<file path="src/rtl/sprite_motion_ctrl.sv">
// Sprite overlay scheduler: tracks the raster from the blanking signals, bounces the sprite once per
// frame during vertical blank, steps the animation index and drives the per-pixel window/ROM address.
//
// state  | meaning
// IDLE   | overlay off, sprite parked at screen centre
// RUN    | overlay on, waiting for the start of vertical blank
// UPDATE | one cen cycle: apply motion step, advance animation hold counter
// PAUSE  | overlay on, motion and animation frozen
module sprite_motion_ctrl #(
   parameter int SPR_W      = 400,
   parameter int SPR_H      = 176,
   parameter int SCR_W      = 1920,
   parameter int SCR_H      = 1080,
   parameter int STEP_X     = 4,
   parameter int STEP_Y     = 2,
   parameter int N_FRAMES   = 8,
   parameter int FRAME_HOLD = 4
) (
   input  logic                        clk_i,
   input  logic                        rst_i,
   input  logic                        cen_i,
   input  logic [1:0]                  vh_blank_i,
   input  logic                        enable_i,
   input  logic                        pause_i,
   output logic [11:0]                 pos_x_o,
   output logic [11:0]                 pos_y_o,
   output logic [1:0]                  dir_o,
   output logic [$clog2(N_FRAMES)-1:0] anim_idx_o,
   output logic                        in_win_o,
   output logic [16:0]                 rom_addr_o,
   output logic                        frame_tick_o
);

   localparam int X_MAX = SCR_W - SPR_W;
   localparam int Y_MAX = SCR_H - SPR_H;
   localparam int AW    = $clog2(N_FRAMES);
   localparam int HW    = (FRAME_HOLD > 1) ? $clog2(FRAME_HOLD) : 1;

   typedef enum logic [1:0] {ST_IDLE, ST_RUN, ST_UPDATE, ST_PAUSE} state_t;

   state_t          r_state;
   state_t          w_state_nxt;
   logic [1:0]      r_blank_d;
   logic [11:0]     r_hcount;
   logic [11:0]     r_vcount;
   logic            r_h_ok;
   logic            r_v_ok;
   logic [11:0]     r_pos_x;
   logic [11:0]     r_pos_y;
   logic            r_dx_neg;
   logic            r_dy_neg;
   logic [AW-1:0]   r_anim;
   logic [HW-1:0]   r_hold;
   logic            r_in_win;
   logic [16:0]     r_rom_addr;
   logic [16:0]     r_addr_ctr;

   logic            w_hb_fall;
   logic            w_hb_rise;
   logic            w_vb_fall;
   logic            w_vb_rise;
   logic [12:0]     w_nx_sum;
   logic [12:0]     w_ny_sum;
   logic [11:0]     w_nx;
   logic [11:0]     w_ny;
   logic            w_ndx;
   logic            w_ndy;
   logic [12:0]     w_x_end;
   logic [12:0]     w_y_end;
   logic            w_active;
   logic            w_win;

   assign w_hb_fall = r_blank_d[0] & ~vh_blank_i[0];
   assign w_hb_rise = ~r_blank_d[0] & vh_blank_i[0];
   assign w_vb_fall = r_blank_d[1] & ~vh_blank_i[1];
   assign w_vb_rise = ~r_blank_d[1] & vh_blank_i[1];

   always_comb begin
      w_state_nxt = r_state;
      case (r_state)
         ST_IDLE:   if (enable_i) w_state_nxt = ST_RUN;
         ST_RUN: begin
            if (!enable_i)                   w_state_nxt = ST_IDLE;
            else if (w_vb_rise && !pause_i)  w_state_nxt = ST_UPDATE;
            else if (pause_i)                w_state_nxt = ST_PAUSE;
         end
         ST_UPDATE: w_state_nxt = ST_RUN;
         ST_PAUSE: begin
            if (!enable_i)     w_state_nxt = ST_IDLE;
            else if (!pause_i) w_state_nxt = ST_RUN;
         end
         default:   w_state_nxt = ST_IDLE;
      endcase
   end

   // 13-bit sums so the far-edge compare cannot wrap
   assign w_nx_sum = {1'b0, r_pos_x} + 13'(STEP_X);
   assign w_ny_sum = {1'b0, r_pos_y} + 13'(STEP_Y);

   always_comb begin
      w_nx  = r_pos_x;
      w_ndx = r_dx_neg;
      w_ny  = r_pos_y;
      w_ndy = r_dy_neg;
      if (!r_dx_neg) begin
         if (w_nx_sum >= 13'(X_MAX)) begin
            w_nx  = 12'(X_MAX);
            w_ndx = 1'b1;
         end else begin
            w_nx  = w_nx_sum[11:0];
         end
      end else if (r_pos_x <= 12'(STEP_X)) begin
         w_nx  = 12'd0;
         w_ndx = 1'b0;
      end else begin
         w_nx  = r_pos_x - 12'(STEP_X);
      end
      if (!r_dy_neg) begin
         if (w_ny_sum >= 13'(Y_MAX)) begin
            w_ny  = 12'(Y_MAX);
            w_ndy = 1'b1;
         end else begin
            w_ny  = w_ny_sum[11:0];
         end
      end else if (r_pos_y <= 12'(STEP_Y)) begin
         w_ny  = 12'd0;
         w_ndy = 1'b0;
      end else begin
         w_ny  = r_pos_y - 12'(STEP_Y);
      end
   end

   // Delayed blanks line up with the counter values they qualify
   assign w_x_end  = {1'b0, r_pos_x} + 13'(SPR_W);
   assign w_y_end  = {1'b0, r_pos_y} + 13'(SPR_H);
   assign w_active = (r_state != ST_IDLE) && enable_i;
   assign w_win    = w_active && r_h_ok && r_v_ok && (r_blank_d == 2'b00) &&
                     (r_hcount >= r_pos_x) && ({1'b0, r_hcount} < w_x_end) &&
                     (r_vcount >= r_pos_y) && ({1'b0, r_vcount} < w_y_end);

   always_ff @(posedge clk_i) begin
      if (!rst_i) begin
         r_state    <= ST_IDLE;
         r_blank_d  <= 2'b00;
         r_hcount   <= 12'd0;
         r_vcount   <= 12'd0;
         r_h_ok     <= 1'b0;
         r_v_ok     <= 1'b0;
         r_pos_x    <= 12'(X_MAX / 2);
         r_pos_y    <= 12'(Y_MAX / 2);
         r_dx_neg   <= 1'b0;
         r_dy_neg   <= 1'b0;
         r_anim     <= '0;
         r_hold     <= '0;
         r_in_win   <= 1'b0;
         r_rom_addr <= 17'd0;
         r_addr_ctr <= 17'd0;
      end else if (cen_i) begin
         r_state   <= w_state_nxt;
         r_blank_d <= vh_blank_i;

         if (w_hb_fall)                r_hcount <= 12'd0;
         else if (r_hcount != 12'hFFF) r_hcount <= r_hcount + 12'd1;
         if (w_vb_fall)                          r_vcount <= 12'd0;
         else if (w_hb_rise && !vh_blank_i[1])   r_vcount <= r_vcount + 12'd1;
         if (w_hb_fall) r_h_ok <= 1'b1;
         if (w_vb_fall) r_v_ok <= 1'b1;

         if (w_state_nxt == ST_IDLE) begin
            r_pos_x  <= 12'(X_MAX / 2);
            r_pos_y  <= 12'(Y_MAX / 2);
            r_dx_neg <= 1'b0;
            r_dy_neg <= 1'b0;
            r_anim   <= '0;
            r_hold   <= '0;
         end else if (r_state == ST_UPDATE) begin
            r_pos_x  <= w_nx;
            r_pos_y  <= w_ny;
            r_dx_neg <= w_ndx;
            r_dy_neg <= w_ndy;
            if (r_hold == HW'(FRAME_HOLD - 1)) begin
               r_hold <= '0;
               r_anim <= r_anim + AW'(1);
            end else begin
               r_hold <= r_hold + HW'(1);
            end
         end

         r_in_win <= w_win;
         if (!w_active || w_vb_fall) begin
            r_rom_addr <= 17'd0;
            r_addr_ctr <= 17'd0;
         end else if (w_win) begin
            r_rom_addr <= r_addr_ctr;
            r_addr_ctr <= r_addr_ctr + 17'd1;
         end
      end
   end

   assign pos_x_o      = r_pos_x;
   assign pos_y_o      = r_pos_y;
   assign dir_o        = {r_dy_neg, r_dx_neg};
   assign anim_idx_o   = r_anim;
   assign in_win_o     = r_in_win;
   assign rom_addr_o   = r_rom_addr;
   assign frame_tick_o = (r_state == ST_UPDATE);

endmodule

</file>
<file path="config.mk">
export PLATFORM = ihp-sg13g2
export DESIGN_NAME = sprite_motion_ctrl
export DESIGN_NICKNAME = d
export VERILOG_FILES = /design/src/rtl/sprite_motion_ctrl.sv
export SDC_FILE = /design/constraint.sdc
export NUM_CORES = 1
export LEC_CHECK = 0
export BUFFER_PORTS_ARGS = -buffer_cell sg13g2_buf_2
export CORE_MARGIN = 17
export CORE_UTILIZATION = 37
export CTS_CLUSTER_DIAMETER = 40
export DETAILED_ROUTE_END_ITERATION = 8
export RECOVER_POWER = 25
export SYNTH_ARGS = -nofsm -noshare
export SYNTH_HDL_FRONTEND = slang
export SYNTH_SLANG_ARGS = --single-unit
</file>
<file path="constraint.sdc">
create_clock -name clk_i -period 2.8 [get_ports clk_i]
set_clock_uncertainty 0.05 [all_clocks]
set_input_delay 0.56 -clock clk_i [delete_from_list [all_inputs] [get_ports clk_i]]
set_output_delay 0.56 -clock clk_i [all_outputs]
set_load 0.01 [all_outputs]
</file>
[After elaboration in Yosys (flattened, before gate mapping)]
Index checks and enable logic that the tools add are counted.
Operators by class
  add/sub/neg operators: 11
  $lt $le $gt $ge: 8
  eq/ne operators: 5
  mux-type cells: 41
  bitwise gates (word level): 8
  reductions and logical operators: 30
Operators by type and width (count)
  12-bit two-way mux: 14
  17-bit two-way mux: 4
  12-bit by 13-bit < comparator with 1-bit output: 2
  12-bit by 1-bit adder with 12-bit output, second input constant: 2
  12-bit greater-or-equal comparator: 2
  2-bit two-way mux: 9
  17-bit by 1-bit adder with 17-bit output, second input constant: 1
  12-bit by 2-bit adder with 13-bit output, second input constant: 1
  12-bit by 3-bit adder with 13-bit output, second input constant: 1
  12-bit by 8-bit adder with 13-bit output, second input constant: 1
  12-bit by 9-bit adder with 13-bit output, second input constant: 1
  13-bit by 10-bit greater-or-equal comparator with 1-bit output, second input constant: 1
  13-bit by 11-bit greater-or-equal comparator with 1-bit output, second input constant: 1
  12-bit by 2-bit <= comparator with 1-bit output, second input constant: 1
  12-bit by 3-bit <= comparator with 1-bit output, second input constant: 1
  12-bit != test, second input constant: 1
  2-bit AND reduction: 6
  2-bit nonzero test: 6
  12-bit by 2-bit subtractor with 12-bit output, second input constant: 1
  12-bit by 3-bit subtractor with 12-bit output, second input constant: 1
  1-bit logical AND: 10
  1-bit two-way mux: 10
  3-bit two-way mux: 3
  2-bit case mux with 4 select lines: 1
  other kinds (10): 22
Word-level totals
  bits in registers: 96
  bits of input ports: 7
  output and inout port bits: 48
  logic and storage cells: 118

[Logic depth before layout (Yosys ltp)]
Gate-level depths: netlist (run 1).
  depth in word-level cells: 11
  depth in mapped cells: 15

[Worst setup path after synthesis (run 1)]
Ideal clock, no wire load.
  path kind: in2reg
  start: input port cen_i
  end: register r_vcount[11]
  arrival time: 1.814 ns
  slack: 0.814 ns
  cell stages on the path: 12
  buffers on the path: 3
  cell sequence: buf_2 nand2b_1 a21oi_1 and2_1 buf_1 nand4_1 nor2_1 and4_1 buf_1 nand4_1 nand3_1 o21ai_1
Between the ends
  word-level cells in the longest chain between the ends: 1
Ends and longest elaborated chain
  start, declared: RTL line 21  | input logic cen_i,
  2-bit AND reduction (no source line)
  end signal, assigned: RTL line 165  | else if (w_hb_rise && !vh_blank_i[1]) r_vcount <= r_vcount + 12'd1;
  end, declared: RTL line 45  | logic [11:0] r_vcount;
Every way passes these cells.
A chain may end at the register's enable or synchronous reset.

[Final worst setup path (run 1)]
  start: register r_pos_x[5], in the netlist pos_x_o[5]
  end: register r_addr_ctr[5]
Between the ends
  word-level cells in the longest chain between the ends: 7
  elaborated cells on any way between the ends: 9
  those cells by class: add/sub: 1; order compare: 2; reduce/logical: 6
Ends and longest elaborated chain
  start, declared: RTL line 48  | logic [11:0] r_pos_x;
  start signal, assigned: RTL line 149  | r_pos_x <= 12'(X_MAX / 2);
  start signal, assigned: RTL line 170  | r_pos_x <= 12'(X_MAX / 2);
  start signal, assigned: RTL line 177  | r_pos_x <= w_nx;
  12-bit by 9-bit adder with 13-bit output or 12-bit greater-or-equal comparator (tied branches): RTL line 134, 138
  12-bit by 13-bit < comparator with 1-bit output or 1-bit logical AND (tied branches): RTL line 138, 137
  1-bit logical AND (*) (2 in a row): RTL line 138  | (r_hcount >= r_pos_x) && ({1'b0, r_hcount} < w_x_end) &&
  1-bit logical AND (*): RTL line 139  | (r_vcount >= r_pos_y) && ({1'b0, r_vcount} < w_y_end);
  2-bit nonzero test (no source line) (*)
  2-bit AND reduction (no source line) (*)
  end signal, assigned: RTL line 195  | r_addr_ctr <= r_addr_ctr + 17'd1;
  end, declared: RTL line 56  | logic [16:0] r_addr_ctr;
Mark *: on every way between the ends. The rest lies on a longest branch, timed or not.

==> key figures, run 1 <==
Timing
  • Fin. max-slew vios: 0
  • Fin Setup TNS: 0 ns
  • Slew @ Worst Pin: 0.4107 ns
  • Headroom to the max-slew limit: 83.62%
  • Worst setup margin: 0.4519 ns
  • Hold slack: 0.2466 ns
  • Fin crit share: 83.86%
  • Setup violators final: 0
  • Max Fclk: 425.9 MHz
  • Hold Fails Final Rpt: 0
  • Tmin final: 2.348 ns
  • RSZ-0062 raised after global routing: no
  • Pins over their fanout limit: 1

Finish
  • Area Overhead vs Synth: 12.44%
  • # diodes: 0
  • Layout Cells excl Fill: 1011
  • Fraction of layout cells with a size suffix above 1: 4.550%
  • Fill cell count: 2043
  • Fin nets: 1017

Global route
  • Largest net degree at the start of global routing: 17
  • First-pass GRT wire length: 37.83 mm
  • Gr ovfl total: 0
  • Vias in the first global route: 6152
  • Total track usage: 7.011%
  • Initial antenna violation count: 0

Setup path
  • Reg2reg start: pos_x_o[5]
  • WP buf/inv: 3
  • Reg-to-reg endpoint: r_addr_ctr[5]
  • CP top delay family: compound AO/OA/AOI/OAI gates
  • Crit-path slowest cell: dfrbpq_1
  • CP max stage delay: 0.26 ns
  • Crit path kind: register to register
  • Crit path DAT: 2.48 ns
  • Worst setup EP type: register
  • R2R depth: 12
  • CP Cell Sequence: buf_2 > and2_1 > xnor2_1 > a221oi_1 > nand4_1 > a22oi_1 > a21o_1 > nand3_1 > buf_1 > buf_1 > a21o_1 > a21oi_1
  • R2r setup slk: 0.45 ns
  • WP data required: 2.93 ns
  • CP startpoint kind: register
  • CP max FO: 8

Clock tree
  • Root Driver: buf_8
  • Clock buffer depth: 2
  • Clk slew on worst S/H paths: 0.03 ns
  • # Post-CTS Setup Buffers: 0
  • Post-CTS Resized: 0
  • Clk sinks: 93
  • CTS Hold Bufs: 0
  • Worst-Skew Late Latency: 0.30 ns
  • CTS Buf Count: 17
  • CTS tree: built
  • H-Tree Level Count: 4

Synthesis
  • Synth warn: 1
  • Synthesized flop and latch total: 93
  • Ys flop type: dfrbpq_1
  • Sequential area share after synthesis: 38.15%
  • Mean post-synth cell area: 13.71 µm²
  • Post-Syn Instances: 871
  • Yosys cell types: 38
  • Post-Syn Area: 0.01194 mm²

Place
  • DP HPWL: 18.20 mm
  • PortBufs: 51
  • Inst Count DP: 991
  • Pre-CTS setup slack: 0.4467 ns
  • Routability Congestion: 0.4684

Detailed routing
  • Final WL: 23.65 mm
  • Vias/cell: 6.056
  • Avg WL per Cell: 23.39 µm
  • Routed vias: 6123
  • Drt first pass iters: 4
  • Residual DRC: 0
  • Routed Antenna Nets: 0
  • Starting DRT DRC Count: 313

Power and ir drop
  • Pleak: 1192 nW
  • Total Power: 3.181 mW
  • Maximum VDD drop: 3565 µV
  • PwrDens: 236.8 mW/mm²

Min path
  • Hold endpoint: r_h_ok
  • Hold Path Depth: 2
  • Hold crit path type: register to register
  • Hold Startpoint: r_h_ok

Run status
  • Outcome: complete, but fails checks
  • Failing checks: fanout limit

Floorplanning
  • Core box area: 0.03181 mm²
  • Die Y: 213.7 µm
  • N_taps: 0
  • Total die area: 0.04565 mm²
  • Initial Utilization: 37.55%
  • Boundary Pins: 55
  • Row count: 47
  • Die X: 213.7 µm

Job
  • Max Cap Viol: 0
cell type report:
type	count	area (µm²)	area share, %
inverter	45	246.8	1.837
clock buffer	17	749.3	5.580
sequential	93	4556	33.92
tie	96	696.7	5.188
timing repair buffer	116	881.8	6.566
multi-input combinational	641	6283	46.78
clock inverter	3	16.33	0.1216
cell usage in the layout, fill, tap and decap left out, types with 14 or more instances in the layout:
cell | Yosys | final
and2_1 | 29 | 29
a22oi_1 | 28 | 28
xor2_1 | 14 | 14
o21ai_1 | 65 | 65
a21o_1 | 20 | 20
nand2b_1 | 33 | 33
buf_16 | 0 | 16
buf_2 | 21 | 22
a221oi_1 | 15 | 15
nand2_1 | 63 | 63
a21oi_1 | 68 | 68
nand4_1 | 35 | 35
dfrbpq_1 | 93 | 93
nand3_1 | 54 | 54
nor2b_1 | 26 | 26
nor2_1 | 86 | 86
nor3_1 | 23 | 23
inv_1 | 44 | 47
buf_1 | 53 | 94
xnor2_1 | 25 | 25
tiehi | 1 | 93
power by group:
group / switching (mW) / internal, mW / total, mW
clock: 0.417 / 0.858 / 1.28
sequential: 0.00679 / 1.79 / 1.80
combinational: 0.0779 / 0.0301 / 0.108
Yosys cell counts, drive strengths merged, types with 5 or more instances:
cell type / number / share of area (%)
dfrbpq: 93 / 38
and3: 6 / 0.64
a221oi: 15 / 1.8
mux2: 7 / 1.1
o21ai: 65 / 4.9
nor2: 88 / 5.4
or4: 5 / 0.61
nand2: 64 / 3.9
a21o: 20 / 2.1
nor4: 7 / 0.73
nand3: 54 / 4.1
inv: 45 / 2.1
nand2b: 33 / 2.5
nor2b: 26 / 2.0
nor3: 23 / 1.7
nand4: 35 / 3.2
and2: 29 / 2.2
a22oi: 28 / 2.5
buf: 90 / 7.1
xor2: 14 / 1.7
xnor2: 25 / 3.0
or2: 14 / 1.1
a21oi: 69 / 5.3
registers in the layout, summed over array words and instances, names as in the netlist, 2 cells and up:
register	flops
r_addr_ctr	17
rom_addr_o	17
r_hcount	12
r_vcount	12
pos_y_o	11
pos_x_o	10
anim_idx_o	3
r_blank_d	2
r_hold	2
r_state	2
cells by family (layout without fill, tap and decap cells):
family,after synthesis,after routing,synth area share [%]
other cells,2,96,0.1215
compound gates,197,197,16.72
simple gates,396,396,29.44
mux,9,9,1.702
xor+xnor,39,39,4.740
buf+inv,135,181,9.130
flops,93,93,38.15
worst max path at each step:
stage / from / endpoint / cells after the start
5_1_grt: pos_x_o[5] / r_addr_ctr[2] / 12
3_3_place_gp: cen_i / r_addr_ctr[5] / 10
3_5_place_dp: cen_i / r_addr_ctr[5] / 10
2_1_floorplan: cen_i / r_vcount[11] / 12
4_1_cts: pos_x_o[5] / rom_addr_o[10] / 12
6_report: pos_x_o[5] / r_addr_ctr[5] / 12
worst register-to-register path, stage by stage (launching register included):
cell and delay [ns]:
dfrbpq_1 0.26, buf_2 0.17, and2_1 0.14, xnor2_1 0.11, a221oi_1 0.17, nand4_1 0.22, a22oi_1 0.14, a21o_1 0.21
nand3_1 0.20, buf_1 0.19, buf_1 0.17, a21o_1 0.14, a21oi_1 0.06
stage by stage:
| stage | instance area (µm²) | util, % |
|---|---|---|
| floorplan | 12630 | - |
| global placement | 12720 | 39.99 |
| detailed placement | 12720 | 39.99 |
| CTS | 13490 | 42.40 |
| global route | 13430 | 42.22 |
| finish | 13430 | 42.22 |
per-layer routing:
layer	GRT usage [%]	part of all wire [%]	routed length (µm)
Metal2	16.75	51	12130
Metal3	11.65	46	10780
Metal4	0.1647	3.1	729
Metal5	0	0	0
No activity file was read; power rests on OpenSTA's default activity.
==> run 2, diff against run 1 <==
Clock period 2.8 ns to 2.3 ns, I/O delays scaled along.
==> key figures, run 2 (same netlist as run 1, synthesis figures left out) <==
Power and ir drop
  • PwrDens: 286.1 mW/mm² (+21%)
  • Sequential share of power: 56.5% (about the same)
  • Share of total power in combinational logic: 3.4% (about the same)
  • Clock power share: 40.2% (about the same)
  • Int Power: 3.261 mW (+22%)
  • Total Power: 3.872 mW (+22%)
  • P_sw: 609.7 µW (+22%)
  • Switch share: 15.75% (-0.028 points)
  • Maximum VDD drop: 4018 µV (+13%)
  • Pleak: 1189 nW (-0.20%)

Setup path
  • Worst setup EP type: register
  • R2r setup slk: 0.19 ns (-0.26 ns)
  • WP buf/inv: 4 (+1)
  • Reg-to-reg endpoint: rom_addr_o[7]
  • CP startpoint kind: register
  • Crit path DAT: 2.23 ns (-0.25 ns)
  • R2R depth: 13 (+1)
  • CP Cell Sequence: buf_1 > xnor2_1 > nand4_1 > o21ai_1 > a221oi_1 > o21ai_1 > nand4_1 > nand3_1 > buf_4 > buf_2 > buf_1 > nand3_1 > a21oi_1
  • Crit path kind: register to register
  • CP max stage delay: 0.24 ns (-0.02 ns)
  • WP data required: 2.42 ns (-0.51 ns)
  • Critical path startpoint: pos_y_o[5]
  • Crit-path slowest cell: nand4_1
  • Worst setup path end: rom_addr_o[7]
  • Reg2reg start: pos_y_o[5]
  • CP top delay family: buffers and inverters
  • Crit. path cell count: 13 (+1)
  • CP max FO: 8 (unchanged)

Finish
  • Fill cell count: 2007 (-1.8%)
  • Fin nets: 1028 (+1.1%)
  • Multi-input logic area: 0.006283 mm² (unchanged)
  • Layout Cells excl Fill: 1022 (+1.1%)
  • Area Overhead vs Synth: 13.32%
  • Finished Cell Area: 0.01354 mm² (+0.78%)
  • Final core occ: 42.55% (+0.33 points)
  • Sequential Area: 0.004556 mm² (unchanged)
  • Commonest non-fill, non-tap cells in the layout: 97 x buf_1, 93 x dfrbpq_1, 93 x tiehi, 86 x nor2_1, 68 x a21oi_1
  • Fraction of layout cells with a size suffix above 1: 5.284% (+0.73 points)
  • Commonest non-fill, non-tap cell in the layout: buf_1
  • # diodes: 0 (unchanged)

Clock tree
  • Post-CTS Resized: 0 (unchanged)
  • Clk sinks: 93 (unchanged)
  • CTS tree: built
  • H-Tree Level Count: 4 (unchanged)
  • CTS Buf Count: 17 (unchanged)
  • Root Driver: buf_8
  • Worst-Skew Late Latency: 0.31 ns (about the same)
  • Clock buffer depth: 2 (unchanged)
  • CTS Hold Bufs: 0 (unchanged)
  • # Post-CTS Setup Buffers: 0 (unchanged)
  • Clk slew on worst S/H paths: 0.03 ns (about the same)

Timing
  • Tmin final: 2.110 ns (-0.2383 ns)
  • Setup violators final: 0 (unchanged)
  • Hold slack: 0.2512 ns (+0.004556 ns)
  • Worst setup margin: 0.1902 ns (-0.2617 ns)
  • RSZ-0062 raised after global routing: no
  • Hold Fails Final Rpt: 0 (unchanged)
  • Fin. max-slew vios: 0 (unchanged)
  • Pins over their fanout limit: 1 (unchanged)
  • Max Fclk: 474.0 MHz (+11%)
  • Fin crit share: 91.73% (+7.9 points)
  • Fin Setup TNS: 0 ns (unchanged)
  • Headroom to the max-slew limit: 81.08% (-2.5 points)
  • Slew @ Worst Pin: 0.4743 ns (+0.06361 ns)

Global route
  • Initial antenna violation count: 0 (unchanged)
  • Vias in the first global route: 6196 (+0.72%)
  • Gr ovfl total: 0 (unchanged)
  • Largest net degree at the start of global routing: 17 (unchanged)
  • First-pass GRT wire length: 37.53 mm (-0.78%)
  • Total track usage: 6.949% (-0.062 points)

Run status
  • Outcome: complete, but fails checks
  • Failing checks: fanout limit

Detailed routing
  • Metal2 WL: 12.05 mm (-0.70%)
  • Starting DRT DRC Count: 321 (+2.6%)
  • Vias/cell: 5.965 (-1.5%)
  • Final WL: 23.42 mm (-0.97%)
  • Residual DRC: 0 (unchanged)
  • Routed vias: 6096 (-0.44%)
  • Avg WL per Cell: 22.91 µm (-2.0%)
  • Routed Antenna Nets: 0 (unchanged)
  • Metal4 wire len: 345 µm (-53%)
  • Metal3 WL: 11.02 mm (+2.2%)
  • Drt first pass iters: 4 (unchanged)

Place
  • Routability Congestion: 0.4727 (+0.92%)
  • DP HPWL: 18.17 mm (-0.14%)
  • PortBufs: 51 (unchanged)
  • Post-DP Area: 0.01281 mm² (+0.71%)
  • Pre-CTS setup slack: 0.1242 ns (-0.3225 ns)
  • Inst Count DP: 1001 (+1.0%)

Floorplanning
  • N_taps: 0 (unchanged)
  • Boundary Pins: 55 (unchanged)
  • Die X: 213.7 µm (unchanged)
  • Core box area: 0.03181 mm² (unchanged)
  • Die Y: 213.7 µm (unchanged)
  • Initial Utilization: 37.55% (unchanged)
  • Total die area: 0.04565 mm² (unchanged)
  • Row count: 47 (unchanged)

Job
  • Max Cap Viol: 0 (unchanged)

Min path
  • Hold crit path type: register to register
==> run 2: cell types whose count changed in the layout (fill, tap and decap cells not counted) <==
cell / delta
buf_4: +2
buf_2: +6
buf_1: +3
==> run 2: worst min-delay path, delay by kind of cell (launching register included) <==
family / cells / cell delay [ns]
buffers and inverters: 1 / 0.03
AO/OA/AOI/OAI: 1 / 0.05
flip-flops: 1 / 0.18
==> run 2: area by class of cell <==
class / count / share of cell area [%]
multi-input cells: 641 / 46.42
flip-flops and latches: 93 / 33.66
repair buffers: 127 / 7.292
clock buffers: 17 / 5.536
tie cells: 96 / 5.147
inverters: 45 / 1.823
clock inverters: 3 / 0.1206
==> run 2: layer usage <==
layer	part of all wire [%]	GRT usage, %
Metal4	1.5	0
Metal3	47	11.77
Metal2	51	16.49
Metal5	0	0
==> run 2: worst min-delay path by stage <==
| stage | from | end | slack (ns) | cells past startpoint |
|---|---|---|---|---|
| 6_report | r_v_ok | r_v_ok | 0.25 | 2 |
| 3_3_place_gp | r_h_ok | r_h_ok | 0.24 | 2 |
| 2_1_floorplan | r_h_ok | r_h_ok | 0.22 | 2 |
| 4_1_cts | r_v_ok | r_v_ok | 0.25 | 2 |
| 3_5_place_dp | r_v_ok | r_v_ok | 0.24 | 2 |
| 5_1_grt | rom_addr_o[12] | rom_addr_o[12] | 0.27 | 2 |
==> run 2: power groups by stage <==
| stage | sequential (mW) | combinational, mW | clock, mW |
|---|---|---|---|
| floorplan | 2.20 | 0.0978 | 0 |
| global placement | 2.21 | 0.129 | 0 |
| detailed placement | 2.21 | 0.129 | 0 |
| CTS | 2.19 | 0.129 | 1.59 |
| global route | 2.19 | 0.149 | 1.66 |
| finish | 2.19 | 0.130 | 1.56 |
==> run 3, diff against run 2 <==
Settings changed: MAX_ROUTING_LAYER set to Metal4.
==> key figures, run 3 (same netlist as run 1, synthesis figures left out) <==
Run status
  • Outcome: complete, but fails checks
  • Failing checks: fanout limit

Min path
  • Hold crit path type: register to register
  • Hold Path Depth: 2 (unchanged)

Detailed routing
  • Vias/cell: 5.990 (+0.43%)
  • Avg WL per Cell: 22.88 µm (-0.15%)
  • Drt first pass iters: 4 (unchanged)
  • Top layer in use: Metal4
  • Metal3 WL: 11.02 mm (about the same)
  • Routed Antenna Nets: 0 (unchanged)
  • Final WL: 23.38 mm (-0.15%)
  • Routed vias: 6122 (+0.43%)
  • Residual DRC: 0 (unchanged)
  • Metal4 wire len: 490 µm (+42%)
  • Starting DRT DRC Count: 355 (+11%)
  • Metal2 WL: 11.87 mm (-1.4%)

Setup path
  • WP data required: 2.42 ns (about the same)
  • Crit path DAT: 2.23 ns (about the same)
  • Worst setup path end: rom_addr_o[7]
  • CP Cell Sequence: buf_1 > xnor2_1 > nand4_1 > o21ai_1 > a221oi_1 > o21ai_1 > nand4_1 > nand3_1 > buf_4 > buf_2 > buf_1 > nand3_1 > a21oi_1
  • Worst setup EP type: register
  • CP startpoint kind: register
  • R2R depth: 13 (unchanged)
  • Reg-to-reg endpoint: rom_addr_o[7]
  • Critical path startpoint: pos_y_o[5]
  • Crit-path slowest cell: nand4_1
  • Reg2reg start: pos_y_o[5]
  • R2r setup slk: 0.19 ns (about the same)
  • CP max FO: 8 (unchanged)
  • Crit path kind: register to register
  • CP max stage delay: 0.24 ns (about the same)

Timing
  • Tmin final: 2.112 ns (+0.001989 ns)
  • Fin Setup TNS: 0 ns (unchanged)
  • RSZ-0062 raised after global routing: no
  • Pins over their fanout limit: 1 (unchanged)
  • Fin crit share: 91.82% (about the same)
  • Slew @ Worst Pin: 0.4719 ns (-0.002380 ns)
  • Setup violators final: 0 (unchanged)
  • Fin. max-slew vios: 0 (unchanged)
  • Hold Fails Final Rpt: 0 (unchanged)
  • Headroom to the max-slew limit: 81.18% (+0.095 points)
  • Max Fclk: 473.5 MHz (about the same)

Clock tree
  • Root Driver: buf_8
  • CTS Buf Count: 17 (unchanged)
  • Clock buffer depth: 2 (unchanged)
  • # Post-CTS Setup Buffers: 0 (unchanged)
  • CTS Hold Bufs: 0 (unchanged)
  • CTS tree: built
  • Clk slew on worst S/H paths: 0.03 ns (about the same)
  • Clk sinks: 93 (unchanged)
  • Post-CTS Resized: 0 (unchanged)
  • Worst-Skew Late Latency: 0.31 ns (about the same)
  • H-Tree Level Count: 4 (unchanged)

Finish
  • Commonest non-fill, non-tap cells in the layout: 97 x buf_1, 93 x dfrbpq_1, 93 x tiehi, 86 x nor2_1, 68 x a21oi_1
  • Area Overhead vs Synth: 13.32% (unchanged)
  • Finished Cell Area: 0.01354 mm² (unchanged)
  • Fill cell count: 2007 (unchanged)
  • Commonest non-fill, non-tap cell in the layout: buf_1
  • Sequential Area: 0.004556 mm² (unchanged)
  • Fraction of layout cells with a size suffix above 1: 5.284% (unchanged)
  • Multi-input logic area: 0.006283 mm² (unchanged)
  • Layout Cells excl Fill: 1022 (unchanged)
  • Final core occ: 42.55% (unchanged)
  • # diodes: 0 (unchanged)
  • Fin nets: 1028 (unchanged)

Floorplanning
  • Initial Utilization: 37.55% (unchanged)
  • N_taps: 0 (unchanged)
  • Boundary Pins: 55 (unchanged)
  • Die X: 213.7 µm (unchanged)
  • Core box area: 0.03181 mm² (unchanged)
  • Row count: 47 (unchanged)
  • Die Y: 213.7 µm (unchanged)
  • Total die area: 0.04565 mm² (unchanged)

Global route
  • Total track usage: 9.598% (+2.6 points)
  • Vias in the first global route: 6260 (+1.0%)
  • Gr ovfl total: 0 (unchanged)
  • First-pass GRT wire length: 37.50 mm (about the same)
  • Initial antenna violation count: 0 (unchanged)
  • Largest net degree at the start of global routing: 17 (unchanged)

Power and ir drop
  • PwrDens: 286.3 mW/mm² (about the same)
  • Share of total power in combinational logic: 3.4% (about the same)
  • Total Power: 3.875 mW (about the same)
  • Maximum VDD drop: 4008 µV (-0.26%)
  • Clock power share: 40.2% (about the same)
  • P_sw: 612.7 µW (+0.50%)
  • Sequential share of power: 56.4% (about the same)
  • Pleak: 1189 nW (unchanged)
  • Switch share: 15.81% (+0.066 points)
  • Int Power: 3.261 mW (about the same)

Job
  • Max Cap Viol: 0 (unchanged)

Place
  • Inst Count DP: 1001 (unchanged)
  • PortBufs: 51 (unchanged)
  • Routability Congestion: 0.5820 (+23%)
  • Post-DP Area: 0.01281 mm² (unchanged)
  • DP HPWL: 18.17 mm (unchanged)
run 3: layout make-up:
type / count / share of cell area, %
Multi-Input combinational cell: 641 / 46.42
Tie cell: 96 / 5.147
Timing Repair Buffer: 127 / 7.292
Sequential cell: 93 / 33.66
Clock buffer: 17 / 5.536
Clock inverter: 3 / 0.1206
Inverter: 45 / 1.823
run 3: per-stage QoR:
stage                     setup slack (ns)  hold slack, ns
after floorplan                     0.4138          0.2202
after global placement              0.2110          0.2378
after detailed placement            0.1242          0.2407
after CTS                           0.1138          0.2497
after global routing              0.009600          0.2674
final                               0.1882          0.2440
run 3: worst min-delay path by stage:
stage	slack, ns	start	to
after CTS	0.25	r_v_ok	r_v_ok
after global placement	0.24	r_h_ok	r_h_ok
after global routing	0.27	rom_addr_o[12]	rom_addr_o[12]
final	0.24	r_v_ok	r_v_ok
after detailed placement	0.24	r_v_ok	r_v_ok
after floorplan	0.22	r_h_ok	r_h_ok
run 3: critical path, delay by kind of cell (launching register included):
family | cells | cell delay [ns]
buffers and inverters | 4 | 0.59
and+or+nand+nor | 4 | 0.59
AOI/OAI and AO/OA | 4 | 0.41
DFF | 1 | 0.22
xor gates and xnor gates | 1 | 0.13
run 3: routing by layer:
metal,vias up,global-route usage [%]
Metal5,-,-
Metal4,0,0
Metal3,102,11.87
Metal2,2756,16.29
Metal1,3264,-
run 3: power groups by stage:
stage               clock (mW)  sequential (mW)  combinational, mW
finish                    1.56             2.19              0.130
floorplan                    0             2.20             0.0978
CTS                       1.59             2.19              0.129
detailed placement           0             2.21              0.129
global route              1.67             2.19              0.149
global placement             0             2.21              0.129
